The PDK used here is IHP SG13G2 with a modified .lib file: the timing, capacitance and power values were changed, while the .lef, .gds and wire RC files are unchanged. All results below are for the modified .lib, and differ from what the original PDK gives.

**config.mk**
```make
export PLATFORM = ihp-sg13g2
export DESIGN_NAME = alu_shift_sequencer
export DESIGN_NICKNAME = d
export VERILOG_FILES = /design/src/rtl/alu_pkg.sv /design/src/rtl/alu_shift_sequencer.sv
export SDC_FILE = /design/constraint.sdc
export NUM_CORES = 1
export LEC_CHECK = 0
export ABC_AREA = 1
export BUFFER_PORTS_ARGS = -buffer_cell sg13g2_buf_4
export CAP_MARGIN = 25
export CORE_ASPECT_RATIO = 0.9
export CORE_MARGIN = 30
export CORE_UTILIZATION = 47
export DETAILED_ROUTE_END_ITERATION = 7
export GPL_ROUTABILITY_DRIVEN = 0
export LIB_FILES = /design/modified/sg13g2_stdcell_typ_1p20V_25C.lib
export PLACE_DENSITY = 0.88
export RECOVER_POWER = 25
export SLEW_MARGIN = 20
export SYNTH_ARGS = -nofsm -noshare
export SYNTH_HDL_FRONTEND = slang
export SYNTH_SLANG_ARGS = --single-unit
export TNS_END_PERCENT = 10
```
**constraint.sdc**
```tcl
create_clock -name Clock -period 3.7 [get_ports Clock]
set_clock_uncertainty 0.15 [all_clocks]
set_input_delay 0.74 -clock Clock [delete_from_list [all_inputs] [get_ports Clock]]
set_output_delay 0.74 -clock Clock [all_outputs]
set_load 0.02 [all_outputs]
```
**src/rtl/alu_pkg.sv**
```systemverilog
// rtl/alu_pkg.sv - shared ALU step codes, flag indices, sequencer states and op encoding
package alu_pkg;

    // ALU FunSel[3:0] single-bit shift/rotate step codes
    localparam logic [3:0] FS_LSL = 4'b1011;
    localparam logic [3:0] FS_LSR = 4'b1100;
    localparam logic [3:0] FS_ASR = 4'b1101;
    localparam logic [3:0] FS_CSL = 4'b1110;
    localparam logic [3:0] FS_CSR = 4'b1111;

    // Bit positions inside the {Z,C,N,O} flag vector
    localparam int FLG_Z = 3;
    localparam int FLG_C = 2;
    localparam int FLG_N = 1;
    localparam int FLG_O = 0;

    // Request op encoding (5..7 fall back to LSL)
    localparam logic [2:0] OP_LSL = 3'd0;
    localparam logic [2:0] OP_LSR = 3'd1;
    localparam logic [2:0] OP_ASR = 3'd2;
    localparam logic [2:0] OP_CSL = 3'd3;
    localparam logic [2:0] OP_CSR = 3'd4;

    typedef enum logic [1:0] {
        ST_IDLE  = 2'd0,
        ST_SHIFT = 2'd1,
        ST_DONE  = 2'd2
    } state_t;

    // Map a request op onto the ALU step code it repeats
    function automatic logic [3:0] op_to_code(input logic [2:0] op);
        logic [3:0] code;
        case (op)
            OP_LSR:  code = FS_LSR;
            OP_ASR:  code = FS_ASR;
            OP_CSL:  code = FS_CSL;
            OP_CSR:  code = FS_CSR;
            default: code = FS_LSL;
        endcase
        return code;
    endfunction

endpackage

```
**src/rtl/alu_shift_sequencer.sv**
```systemverilog
// rtl/alu_shift_sequencer.sv - multi-cycle shift/rotate sequencer driving the ALU one bit per cycle (optional Abort via ALU_SEQ_ABORT_EN)
module alu_shift_sequencer
    import alu_pkg::*;
#(
    parameter int AMT_W = 5
) (
    input  logic             Clock,
    input  logic             Reset,
`ifdef ALU_SEQ_ABORT_EN
    input  logic             Abort,
`endif
    input  logic             req_valid,
    output logic             req_ready,
    input  logic [2:0]       req_op,
    input  logic             req_wide,
    input  logic [31:0]      req_data,
    input  logic [AMT_W-1:0] req_amount,
    output logic             rsp_valid,
    input  logic             rsp_ready,
    output logic [31:0]      rsp_data,
    output logic [3:0]       rsp_flags,
    output logic [31:0]      ALU_A,
    output logic [31:0]      ALU_B,
    output logic [4:0]       ALU_FunSel,
    output logic             ALU_WF,
    input  logic [31:0]      ALU_Out,
    input  logic [3:0]       ALU_Flags
);

    state_t           state;
    state_t           state_nxt;
    logic [31:0]      acc;
    logic [AMT_W-1:0] cnt;
    logic             wide_r;
    logic [3:0]       code_r;
    logic             accept;
    logic             abort_w;

    assign accept = (state == ST_IDLE) && req_valid;

`ifdef ALU_SEQ_ABORT_EN
    assign abort_w = Abort;
`else
    assign abort_w = 1'b0;
`endif

    // State register
    always_ff @(posedge Clock or posedge Reset) begin
        if (Reset) begin
            state <= ST_IDLE;
        end else begin
            state <= state_nxt;
        end
    end

    // Operand/result accumulator, step counter and latched step code
    always_ff @(posedge Clock or posedge Reset) begin
        if (Reset) begin
            acc    <= 32'h0;
            cnt    <= '0;
            wide_r <= 1'b0;
            code_r <= 4'h0;
        end else if (accept) begin
            acc    <= req_wide ? req_data : {16'h0, req_data[15:0]};
            cnt    <= req_amount;
            wide_r <= req_wide;
            code_r <= op_to_code(req_op);
        end else if ((state == ST_SHIFT) && !abort_w) begin
            acc    <= ALU_Out;
            cnt    <= cnt - AMT_W'(1);
        end
    end

    // Next-state: zero-step requests skip straight to DONE
    always_comb begin
        state_nxt = state;
        case (state)
            ST_IDLE: begin
                if (req_valid) begin
                    state_nxt = (req_amount == '0) ? ST_DONE : ST_SHIFT;
                end
            end
            ST_SHIFT: begin
                if (abort_w) begin
                    state_nxt = ST_IDLE;
                end else if (cnt == AMT_W'(1)) begin
                    state_nxt = ST_DONE;
                end
            end
            ST_DONE: begin
                if (rsp_ready) begin
                    state_nxt = ST_IDLE;
                end
            end
            default: state_nxt = ST_IDLE;
        endcase
    end

    // Outputs: ALU is only driven and flag-written while stepping
    always_comb begin
        req_ready  = (state == ST_IDLE);
        rsp_valid  = (state == ST_DONE);
        rsp_data   = acc;
        rsp_flags  = ALU_Flags;
        ALU_A      = (state == ST_SHIFT) ? acc : 32'h0;
        ALU_B      = 32'h0;
        ALU_FunSel = {wide_r, code_r};
        ALU_WF     = (state == ST_SHIFT) && !abort_w;
    end

endmodule
```
**ihp-sg13g2_excerpts/config.mk**
```make
# Some lines of ihp-sg13g2/config.mk
# A value set with ?= is a default, which the design's own settings replace.
export DONT_USE_CELLS += \
sg13g2_lgcp_1 \
sg13g2_sighold \
sg13g2_slgcp_1 \
sg13g2_dfrbp_2
export IO_PLACER_V ?= Metal2
export IO_PLACER_H ?= Metal3
export CORE_MARGIN ?= 17.5
export PLACE_DENSITY ?= 0.65
export MIN_ROUTING_LAYER    ?= Metal2
export MAX_ROUTING_LAYER    ?= Metal5
```
**ihp-sg13g2_excerpts/tech.lef**
```lef
# Some lines of ihp-sg13g2/lef/sg13g2_tech.lef
LAYER Metal2
  TYPE ROUTING ;
  DIRECTION VERTICAL ;
  PITCH 0.48 ;
  WIDTH 0.20 ;
END Metal2
LAYER Metal3
  TYPE ROUTING ;
  DIRECTION HORIZONTAL ;
  PITCH 0.42 ;
  WIDTH 0.20 ;
END Metal3
LAYER Metal4
  TYPE ROUTING ;
  DIRECTION VERTICAL ;
  PITCH 0.48 ;
  WIDTH 0.20 ;
END Metal4
LAYER Metal5
  TYPE ROUTING ;
  DIRECTION HORIZONTAL ;
  PITCH 0.42 ;
  WIDTH 0.20 ;
END Metal5
# Some lines of ihp-sg13g2/lef/sg13g2_stdcell.lef
SITE CoreSite
  CLASS CORE ;
  SIZE 0.48 BY 3.78 ;
END CoreSite
```
**ihp-sg13g2_excerpts/setRC.tcl**
```tcl
# Some lines of ihp-sg13g2/setRC.tcl
# Resistance in kohm and capacitance in pF, per um of wire. Final timing uses extracted values instead.
set_layer_rc -layer Metal2 -resistance 2.53519E-03 -capacitance 1.69121E-04
set_layer_rc -layer Metal3 -resistance 1.54329E-03 -capacitance 1.82832E-04
set_layer_rc -layer Metal4 -resistance 6.31424E-04 -capacitance 1.66454E-04
set_layer_rc -layer Metal5 -resistance 6.84051E-04 -capacitance 8.57431E-05
set_wire_rc -signal -resistance 2.07259E-03 -capacitance 1.73072E-04
set_wire_rc -clock -resistance 2.48603E-03 -capacitance 1.44812E-04
```
**ihp-sg13g2_excerpts/modified/cells.lib**
```liberty
/* modified .lib (not the original values) */
/* Excerpt of the modified library that the flow read. Cells: for some kinds of gate, the type with
   the most instances after synthesis (run 1). It also covers part of the worst setup path after
   synthesis (run 1). Some of that path's arcs have their delay table, with only the index points
   near the path's slews and loads. Further tables are examples, with their first few index points
   only. Other cells, attributes and tables are omitted. */
/* /design/modified/sg13g2_stdcell_typ_1p20V_25C.lib (modified) */
library (sg13g2_stdcell_typ_1p20V_25C) {
  delay_model : table_lookup;
  capacitive_load_unit (1,pf);
  leakage_power_unit : "1pW";
  time_unit : "1ns";
  voltage_unit : "1V";
  nom_voltage : 1.2;
  power_lut_template (POWER_7x7ds1) {
    variable_1 : input_transition_time;
    variable_2 : total_output_net_capacitance;
  }
  lu_table_template (TIMING_DELAY_7x7ds1) {
    variable_1 : input_net_transition;
    variable_2 : total_output_net_capacitance;
  }
  power_lut_template (passive_POWER_7x1ds1) {
    variable_1 : input_transition_time;
  }
  cell (sg13g2_a22oi_1) {
    area : 10.8486;
    cell_leakage_power : 51.3801;
    pin (Y) {
      direction : "output";
      function : "!((A1*A2)+(B1*B2))";
      timing () {
        related_pin : "A1";
        timing_sense : negative_unate;
        timing_type : combinational;
        cell_rise (TIMING_DELAY_7x7ds1) {
          index_1 ("0.0186, 0.0966, 0.174");
          index_2 ("0.001, 0.0234, 0.039");
          values ( \
            "0.0681349, 0.233793, 0.347434", \
            "0.103355, 0.275759, 0.389869", \
            "0.1243, 0.31069, 0.425821" \
          );
        }
      }
      internal_power () {
        related_pin : "B2";
        rise_power (POWER_7x7ds1) {
          index_1 ("0.0186, 0.0966, 0.174");
          index_2 ("0.001, 0.0234, 0.039");
          values ( \
            "0.00349304, 0.00382288, 0.00380696", \
            "0.00313559, 0.00351766, 0.00359921", \
            "0.00320633, 0.00349146, 0.00347994" \
          );
        }
      }
    }
    pin (A1) {
      direction : "input";
      capacitance : 0.00297947;
    }
    pin (A2) {
      direction : "input";
      capacitance : 0.00297186;
    }
    pin (B1) {
      direction : "input";
      capacitance : 0.00291636;
    }
    pin (B2) {
      direction : "input";
      capacitance : 0.00289477;
    }
  }
  cell (sg13g2_and2_1) {
    area : 9.072;
    cell_leakage_power : 77.0616;
    pin (X) {
      direction : "output";
      function : "(A*B)";
      timing () {
        related_pin : "A";
        timing_sense : positive_unate;
        timing_type : combinational;
        cell_rise (TIMING_DELAY_7x7ds1) {
          index_1 ("0.0186, 0.0966, 0.174");
          index_2 ("0.001, 0.0234, 0.039");
          values ( \
            "0.0855238, 0.174256, 0.230633", \
            "0.127048, 0.217036, 0.273315", \
            "0.154298, 0.245352, 0.301922" \
          );
        }
      }
    }
    pin (A) {
      direction : "input";
      capacitance : 0.0029748;
    }
    pin (B) {
      direction : "input";
      capacitance : 0.00296726;
    }
  }
  cell (sg13g2_buf_1) {
    area : 7.2576;
    cell_leakage_power : 43.0236;
    pin (X) {
      direction : "output";
      function : "A";
      timing () {
        related_pin : "A";
        timing_sense : positive_unate;
        timing_type : combinational;
        cell_fall (TIMING_DELAY_7x7ds1) {
          index_1 ("0.0186, 0.0966, 0.174, 0.3294");
          index_2 ("0.0234, 0.039, 0.0648");
          values ( \
            "0.143495, 0.189889, 0.266223", \
            "0.189041, 0.235523, 0.311918", \
            "0.217407, 0.264034, 0.340633", \
            "0.258803, 0.305304, 0.381988" \
          );
        }
      }
      internal_power () {
        related_pin : "A";
        rise_power (POWER_7x7ds1) {
          index_1 ("0.0186, 0.0966");
          index_2 ("0.001, 0.0234");
          values ( \
            "0.00474297, 0.00508327", \
            "0.00451773, 0.00479666" \
          );
        }
      }
    }
    pin (A) {
      direction : "input";
      capacitance : 0.00226339;
    }
  }
  cell (sg13g2_dfrbpq_1) {
    area : 48.9888;
    cell_leakage_power : 234.837;
    pin (Q) {
      direction : "output";
      function : "IQ";
      timing () {
        related_pin : "CLK";
        timing_sense : non_unate;
        timing_type : rising_edge;
        cell_rise (TIMING_DELAY_7x7ds1) {
          index_1 ("0.0186, 0.0966, 0.174");
          index_2 ("0.001, 0.0234");
          values ( \
            "0.243847, 0.345627", \
            "0.302457, 0.405135", \
            "0.342501, 0.44499" \
          );
        }
      }
    }
    pin (CLK) {
      direction : "input";
      capacitance : 0.00243732;
      internal_power () {
        rise_power (passive_POWER_7x1ds1) {
          index_1 ("0.0186, 0.0966");
          values ( \
            "0.0104945, 0.0101275" \
          );
        }
      }
    }
    pin (D) {
      direction : "input";
      capacitance : 0.00124927;
    }
    pin (RESET_B) {
      direction : "input";
      capacitance : 0.00447626;
    }
    ff (IQ,IQN) {
      clear : "RESET_B'";
      clocked_on : "CLK";
      next_state : "D";
    }
  }
  cell (sg13g2_inv_1) {
    area : 5.4432;
    cell_leakage_power : 24.5712;
    pin (Y) {
      direction : "output";
      function : "!(A)";
      timing () {
        related_pin : "A";
        timing_sense : negative_unate;
        timing_type : combinational;
        cell_fall (TIMING_DELAY_7x7ds1) {
          index_1 ("0.0186, 0.0966, 0.174");
          index_2 ("0.001, 0.0234");
          values ( \
            "0.020878, 0.0757556", \
            "0.0416684, 0.123743", \
            "0.0529271, 0.15949" \
          );
        }
      }
    }
    pin (A) {
      direction : "input";
      capacitance : 0.00335492;
    }
  }
  cell (sg13g2_nand2_1) {
    area : 7.2576;
    cell_leakage_power : 32.4982;
    pin (Y) {
      direction : "output";
      function : "!(A*B)";
      timing () {
        related_pin : "A";
        timing_sense : negative_unate;
        timing_type : combinational;
        cell_rise (TIMING_DELAY_7x7ds1) {
          index_1 ("0.0186, 0.0966");
          index_2 ("0.001, 0.0234, 0.039");
          values ( \
            "0.0331683, 0.126816, 0.18994", \
            "0.0638102, 0.189089, 0.254465" \
          );
        }
      }
    }
    pin (A) {
      direction : "input";
      capacitance : 0.0034054;
    }
    pin (B) {
      direction : "input";
      capacitance : 0.00351418;
    }
  }
  cell (sg13g2_nor2_1) {
    area : 7.2576;
    cell_leakage_power : 38.1448;
    pin (Y) {
      direction : "output";
      function : "!(A+B)";
      timing () {
        related_pin : "B";
        timing_sense : negative_unate;
        timing_type : combinational;
        cell_rise (TIMING_DELAY_7x7ds1) {
          index_1 ("0.0186, 0.0966, 0.174");
          index_2 ("0.001, 0.0234");
          values ( \
            "0.0542289, 0.256863", \
            "0.089227, 0.310878", \
            "0.108132, 0.361767" \
          );
        }
      }
    }
    pin (A) {
      direction : "input";
      capacitance : 0.00258458;
    }
    pin (B) {
      direction : "input";
      capacitance : 0.0024812;
    }
  }
  cell (sg13g2_o21ai_1) {
    area : 9.072;
    cell_leakage_power : 75.984;
    pin (Y) {
      direction : "output";
      function : "!((A1+A2)*B1)";
      timing () {
        related_pin : "A1";
        timing_sense : negative_unate;
        timing_type : combinational;
        cell_rise (TIMING_DELAY_7x7ds1) {
          index_1 ("0.0186, 0.0966, 0.174");
          index_2 ("0.001, 0.0234");
          values ( \
            "0.0868939, 0.290715", \
            "0.123953, 0.332842", \
            "0.148049, 0.368895" \
          );
        }
      }
    }
    pin (A1) {
      direction : "input";
      capacitance : 0.00380985;
    }
    pin (A2) {
      direction : "input";
      capacitance : 0.00377488;
    }
    pin (B1) {
      direction : "input";
      capacitance : 0.00362688;
    }
  }
  cell (sg13g2_tielo) {
    area : 7.2576;
    cell_leakage_power : 22.5607;
    pin (L_LO) {
      direction : "output";
      function : "0";
    }
  }
  cell (sg13g2_xnor2_1) {
    area : 14.5152;
    cell_leakage_power : 136.337;
    pin (Y) {
      direction : "output";
      function : "!(A^B)";
      timing () {
        related_pin : "A";
        timing_sense : non_unate;
        timing_type : combinational;
        cell_rise (TIMING_DELAY_7x7ds1) {
          index_1 ("0.0186, 0.0966");
          index_2 ("0.001, 0.0234, 0.039");
          values ( \
            "0.0739787, 0.253524, 0.375832", \
            "0.111435, 0.297273, 0.420075" \
          );
        }
      }
    }
    pin (A) {
      direction : "input";
      capacitance : 0.00517205;
    }
    pin (B) {
      direction : "input";
      capacitance : 0.00468125;
    }
  }
}
```
The following results are with the modified .lib, not the original.
# Yosys cells after proc, flatten, opt, wreduce, memory -nomap -nowiden
# Index checks and enable logic that the tools add are counted.
word_totals:
  register_bits: 44
  in_bits: 81
  output_inout_bits: 108
  word_cells: 33
op_classes:
  add_sub_neg: 1
  eq_ne: 10
  n_mux: 12
  reduce_logical: 5
ops:
  columns: ["op", "count"]
  rows:
  - ["$mux 32", 4]
  - ["$pmux 3 s4", 1]
  - ["$mux 5", 2]
  - ["$mux 2", 4]
  - ["$eq 3x2->1 const B", 2]
  - ["$pmux 2 s3", 1]
  - ["$eq 5x1->1 const B", 1]
  - ["$logic_not 5->1", 1]
  - ["$sub 5x1->5 const B", 1]
  - ["$ne 2x1->1 const B", 2]
  - ["$eq 3x1->1 const B", 1]
  - ["$eq 3x3->1 const B", 1]
  - ["$reduce_and 3->1", 1]
  - ["$eq 2x1->1 const B", 1]
  - ["$eq 2x2->1 const B", 1]
  - ["$logic_not 2->1", 1]
  - ["$ne 2x2->1 const B", 1]
  - ["$reduce_bool 2->1", 1]
  - ["$logic_and 1x1->1", 1]

# Logic depth before layout (Yosys ltp)
# Gate-level depths: netlist (run 1).
logic_depth:
  ltp_word: 4
  mapped_depth: 7
  ltp_nobuf: 7

# Worst setup path after synthesis (run 1)
# No wires, ideal clock.
synth_path:
  path_type: "reg-to-output"
  startpoint: "register state[0]"
  endpoint: "output port ALU_A[21]"
  arrival_ns: 1.299
  required_ns: 2.810
  path_slack_ns: 1.511
  stages_incl_launch_ff: 7
  n_path_buf: 2
  cell_sequence: "dfrbpq_1 -> inv_1 -> nor2_1 -> inv_1 -> buf_1 -> buf_1 -> nor2_1"
synth_between:
  elab_chain_cells: 2
synth_lines:
  columns: ["item", "line", "text"]
  rows:
  - ["from (decl)", "alu_shift_sequencer.sv:30", "state_t state;"]
  - ["from (signal assigned)", "alu_shift_sequencer.sv:52", "state <= state_nxt;"]
  - ["$eq 2x1->1", "alu_shift_sequencer.sv:105", "ALU_A = (state == ST_SHIFT) ? acc : 32'h0;"]
  - ["$mux 32", "alu_shift_sequencer.sv:105", null]
  - ["to (decl)", "alu_shift_sequencer.sv:22", "output logic [31:0] ALU_A,"]
# No other way between the ends.

# Worst setup path in the final report (run 1)
layout_path:
  startpoint: "register state[0]"
  endpoint: "output port ALU_A[13]"
# Same word-level chain as after synthesis.

# Use of the excerpt's cells after synthesis (run 1)
synth_cells_by_type:
  columns: ["cell", "count", "total_area_um2"]
  rows:
  - ["buf_1", 47, 341.1]
  - ["inv_1", 46, 250.4]
  - ["dfrbpq_1", 44, 2155.5]
  - ["nor2_1", 44, 319.3]
  - ["o21ai_1", 35, 317.5]
  - ["a22oi_1", 33, 358.0]
  - ["nand2_1", 27, 196.0]
  - ["xnor2_1", 2, 29.0]
  - ["and2_1", 1, 9.1]
  - ["tielo", 1, 7.3]
  - ["other types (12)", 32, 313.9]
  - ["all cells", 312, 4297.1]

# Cell delays on the worst setup path before layout (run 1)
# No wires, ideal clock.
synth_path_start:
  path_type: "reg-to-output"
  launch_clk_at_ns: 0.0000
synth_path_arcs:
  columns: ["cell", "pins", "edge_in_out", "input_transition_ns", "output_load_pF", "arc_delay_ns"]
  rows:
  - ["dfrbpq_1", "CLK to Q", "rise to rise", 0.0000, 0.0108, 0.2745]
  - ["inv_1", "A to Y", "rise to fall", 0.0858, 0.0053, 0.0538]
  - ["nor2_1", "B to Y", "fall to rise", 0.0371, 0.0080, 0.1273]
  - ["inv_1", "A to Y", "rise to fall", 0.1348, 0.0207, 0.1300]
  - ["buf_1", "A to X", "fall to fall", 0.0950, 0.0334, 0.2180]
  - ["buf_1", "A to X", "fall to fall", 0.1465, 0.0242, 0.2097]
  - ["nor2_1", "B to Y", "fall to rise", 0.1110, 0.0200, 0.2858]
synth_capture:
  arrival_ns: 1.2992
  required_ns: 2.8100
  path_slack_ns: 1.5108

The following results are with the modified .lib, not the original.
==> flow_summary.ini, run 1 <==
[job]
max_cap_viol_count = 0

[grt]
grt_pass1_wl_um = 20220
overflow = 0
grt_pass1_vias = 2549
antenna_found_initial = 0
gr-usage-all-layers_pct = 7.889
grt_max_degree = 9

[clock_network]
clk_latency_ns = 0.31
cts_hold_buf = 0
cts_sinks = 44
clk_path_buf_depth = 2
cts_max_level = 3
cts_setup_buffers = 0
cts_buffers = 9
cts-root-buf = buf_4
cts.clk_slew.worst_paths_ns = 0.05
cts_tree = done
cts_resized = 0

[placement]
port_buffers = 148
hpwl_um = 13010
placed_cells = 467

[setup_path]
cp_slowest_stage_delay_ns = 0.33
r2r_slack_ns = 1.39
path_cells = inv_1 > nor2_1 > inv_1 > buf_1 > buf_1 > nor2_1 > buf_4
crit_path_end = ALU_A[13]
cp.arrival_ns = 1.79
r2r-end = rsp_data[5]
r2r_cells = 8
crit_path_start = state[0]
worst_ep_required_time_ns = 2.81
path_class = reg -> out
slowest_stage = dfrbpq_1
path_depth = 7
critPathLaunchType = register
r2r-start = state[1]
crit_family = buffers and inverters
worstPathMaxFanout = 8
critPathCaptureType = output port
cp.buffers_inverters = 5

[drt]
final_antenna_net_count = 0
first_pass_iters = 4
wire_per_inst_um = 30.70
route.detailed.drc = 0
avgViaCountPerCell = 5.185
vias = 2489
wl_um = 14730
drt_iter0_drc = 139

[layout]
drive_above_1_share_pct = 32.92
final_common_cell = buf_4
area_growth_pct = 53.52
final_cell_mix = buf_4, inv_1, nor2_1, dfrbpq_1
n_antenna_cell = 0
layout.nets = 559
finalNonFillerCells = 480
fin_util_pct = 75.66

[timing]
finalSetupTns_ns = 0
maxSlewViolCount = 0
rsz0062_at_grt = no
post-route-period-util_pct = 72.52
drv_fanout = 0
worstMarginPinSlew_ns = 0.3060
clock.fmax_mhz = 372.7
slew_headroom_pct = 87.80
layout_min_cycle_time_ns = 2.683
setup_viol = 0
hold_viol_final = 0

[status]
status = completed

[floorplanning]
dieHeight_um = 150.7
start_util_pct = 49.28
ios = 189
core_um2 = 8722
die-area_um2 = 24240
rows = 23
die_w_um = 160.8
n_tap_cell = 0

[pwr]
power_density_nw_per_um2 = 365.0
peakVddDrop_mv = 5.895
total_power_mw = 2.409
power.leakage_nw = 75.13

[yosys]
synth_largest_area_cell = dfrbpq_1
synth-seq-area-share_pct = 50.16
synth_area_um2 = 4298
synth_cell_type_count = 22
ys_warn_count = 1
yosysTopAreaCellShare_pct = 50.16
synth_seq_cells = 44
netlist_instances = 312
synthTopCellsByArea = dfrbpq_1, a22oi_1, buf_1, nor2_1, o21ai_1
syn_area_per_cell_um2 = 13.78

[min_path]
hold_path.class = reg -> reg
holdPathStages = 2
[power breakdown]
group	internal, mW	total [mW]	switching (mW)
combinational	0.487	1.22	0.729
sequential	0.918	1.00	0.0850
clock	0.0907	0.189	0.0980
total	1.50	2.41	0.912
[worst min-delay path by stage]
stage	start	endpoint	slack [ns]
2_1_floorplan	wide_r	wide_r	0.28
3_3_place_gp	code_r[1]	code_r[1]	0.29
3_5_place_dp	code_r[1]	code_r[1]	0.30
4_1_cts	code_r[1]	code_r[1]	0.33
5_1_grt	code_r[1]	code_r[1]	0.34
6_report	code_r[1]	code_r[1]	0.32
[flip-flops by register name, indices dropped and copies added, names as in the netlist]
name / flops
cnt: 5
state: 2
rsp_data: 32
wide_r: 1
code_r: 4
[metrics by stage]
| stage | instance area (um2) | setup slack [ns] | hold WS [ns] |
|---|---|---|---|
| after detailed placement | 6483 | 1.154 | 0.3031 |
| final | 6599 | 1.017 | 0.3236 |
| after CTS | 6650 | 0.9678 | 0.3277 |
| after floorplan | 4523 | 1.511 | 0.2806 |
| after global placement | 6483 | 1.259 | 0.2875 |
| after global routing | 6599 | 0.8016 | 0.3439 |
[kinds of logic after synthesis]
group           count (synthesis)  synth area share [%]
buf+inv                        99                 15.20
compound gates                 80                 18.42
other cells                     1                0.1689
xor+xnor                        2                0.6756
simple gates                   86                 15.37
flops                          44                 50.16
[routing by layer]
metal / part of all wire, % / global-route usage, % / wire (um)
Metal3: 43 / 12.26 / 6371
Metal5: 0 / 0 / 0
Metal4: 1.6 / 0.1526 / 239
Metal2: 55 / 20.19 / 8123
[cell usage after synthesis]
master and n:
buf_1 47, inv_1 46, dfrbpq_1 44, nor2_1 44, o21ai_1 35, a22oi_1 33
nand2_1 27, a21oi_1 10, nand3_1 5, buf_2 4, nand2b_1 3, a21o_1 2
nand2_2 2, xnor2_1 2, and2_1 1, buf_4 1, inv_4 1, nor2_2 1
nor2b_1 1, nor2b_2 1, nor3_1 1, tielo 1
[worst min-delay path, stage by stage (launching register included)]
cell and delay [ns]:
dfrbpq_1 0.30, inv_1 0.04, a22oi_1 0.07
[area by class of cell]
class | instances | area, um2
timing repair buffer | 176 | 2301
sequential | 44 | 2156
fill | 422 | 2123
multi-input combinational | 168 | 1482
inverter | 47 | 261.3
tie | 32 | 232.2
clock buffer | 13 | 166.9
Power figures use the tool's default switching activity.
==> run 2, diff against run 1 <==
--- a/config.mk
+++ b/config.mk
@@ -10,11 +10,11 @@
 export CAP_MARGIN = 25
 export CORE_ASPECT_RATIO = 0.9
 export CORE_MARGIN = 30
-export CORE_UTILIZATION = 47
+export CORE_UTILIZATION = 39
 export DETAILED_ROUTE_END_ITERATION = 7
 export GPL_ROUTABILITY_DRIVEN = 0
 export LIB_FILES = /design/modified/sg13g2_stdcell_typ_1p20V_25C.lib
-export PLACE_DENSITY = 0.88
+export PLACE_DENSITY = 0.78
 export RECOVER_POWER = 25
 export SLEW_MARGIN = 20
 export SYNTH_ARGS = -nofsm -noshare
==> constraint.sdc (replaced) <==
create_clock -name Clock -period 2.25 [get_ports Clock]
set_clock_uncertainty 0.15 [all_clocks]
set_input_delay 0.45 -clock Clock [delete_from_list [all_inputs] [get_ports Clock]]
set_output_delay 0.45 -clock Clock [all_outputs]
set_load 0.02 [all_outputs]
The following results are with the modified .lib, not the original.
==> flow_summary.ini, run 2 (synthesis results as in run 1) <==
[timing]
maxSlewViolCount = 0
clock.fmax_mhz = 470.3
post-route-period-util_pct = 94.50
hold_viol_final = 0
worstMarginPinSlew_ns = 0.2885
slew_headroom_pct = 88.49
layout_min_cycle_time_ns = 2.126
finalSetupTns_ns = 0
rsz0062_at_grt = yes
setup_viol = 0
drv_fanout = 0

[pwr]
power.leakage_nw = 124.6
power_density_nw_per_um2 = 603.8
peakVddDrop_mv = 14.90

[layout]
final_cell_mix = buf_4, inv_1, dfrbpq_1
layout.nets = 565
finalNonFillerCells = 486
final_common_cell = buf_4
largest_reg_flops = 32
drive_above_1_share_pct = 36.42
n_antenna_cell = 0
area_growth_pct = 57.03
nFillCells = 579
fin_util_pct = 62.21

[floorplanning]
n_tap_cell = 0
die-area_um2 = 27240
start_util_pct = 39.62
die_w_um = 170.7
dieHeight_um = 159.6
core_um2 = 10850
ios = 189
rows = 26

[placement]
port_buffers = 148
hpwl_um = 13130
placed_cells = 473

[drt]
route.detailed.drc = 0
vias = 2516
first_pass_iters = 4
top_layer = Metal4
final_antenna_net_count = 0
avgViaCountPerCell = 5.177
wl_um = 15070
wl_metal2_um = 8358
wl_metal3_um = 6520
drt_iter0_drc = 139
wire_per_inst_um = 31.02
metal4_length_um = 195

[setup_path]
critPathLaunchType = register
r2r-start = state[1]
critPathCaptureType = output port
crit_path_end = ALU_A[24]
r2r-end = rsp_data[23]
path_class = reg -> out
worstPathMaxFanout = 8
cp.arrival_ns = 1.53
crit_path_start = state[1]
worst_ep_required_time_ns = 1.65
r2r_slack_ns = 0.31
r2r_cells = 6

[clock_network]
cts_resized = 2
cts_setup_buffers = 0
cts_hold_buf = 0
clk_path_buf_depth = 2
cts_max_level = 3
cts_sinks = 44
cts.clk_slew.worst_paths_ns = 0.06
clk_latency_ns = 0.32
cts_tree = done
cts-root-buf = buf_4
cts_buffers = 9

[grt]
grt_pass1_wl_um = 21480
overflow = 0
grt_max_degree = 9
antenna_found_initial = 0
gr-usage-all-layers_pct = 7.387
grt_pass1_vias = 2676

[job]
max_cap_viol_count = 0

[status]
status = completed

[min_path]
hold_path.class = in -> reg
## run 2: changes by cell type in the layout (fill, tap and decap cells not counted), sizes merged
cell,delta
buf,+6
## run 2: area by class of cell
type	instances	area [um2]	share of cell area [%]
Inverter	47	266.7	3.952
Multi-Input combinational cell	168	1493	22.12
Timing Repair Buffer	182	2433	36.05
Sequential cell	44	2157	31.96
Tie cell	32	232.2	3.441
Clock buffer	13	166.9	2.473
## run 2: worst min path at each step
stage	from	end	slack [ns]	cells past startpoint
6_report	req_data[27]	rsp_data[27]	0.22	3
5_1_grt	req_data[20]	rsp_data[20]	0.19	3
4_1_cts	req_data[26]	rsp_data[26]	0.20	3
3_5_place_dp	rsp_data[29]	rsp_data[29]	0.30	2
3_3_place_gp	code_r[1]	code_r[1]	0.29	2
2_1_floorplan	wide_r	wide_r	0.28	1
## run 2: where the power goes
part / switching (mW) / total, mW / internal (mW)
Combinational: 1.22 / 2.10 / 0.879
Clock: 0.170 / 0.319 / 0.149
Sequential: 0.144 / 1.66 / 1.51
Total: 1.54 / 4.08 / 2.54
## run 2: stage by stage
| step | total power [mW] | setup slack (ns) | cell area, um2 | hold slack [ns] |
|---|---|---|---|---|
| floorplan | 2.750 | 0.3508 | 4523 | 0.2806 |
| global placement | 3.720 | 0.3758 | 6557 | 0.2910 |
| detailed placement | 3.766 | 0.2889 | 6557 | 0.3047 |
| CTS | 4.093 | 0.01115 | 6730 | 0.2011 |
| global route | 4.336 | -0.03088 | 6750 | 0.1875 |
| finish | 4.075 | 0.1238 | 6750 | 0.2165 |
## run 2: worst max-delay path, stage by stage, from the launching register on
cell and delay [ns]:
dfrbpq_1 0.34, nor2_2 0.18, inv_4 0.08, buf_4 0.14
buf_2 0.15, nor2_1 0.12, buf_4 0.19
## run 2: routing by layer
metal / global-route usage (%) / up-vias
Metal1: - / 1320
Metal2: 18.66 / 1148
Metal3: 11.55 / 48
Metal4: 0.03223 / 0
Metal5: 0 / -
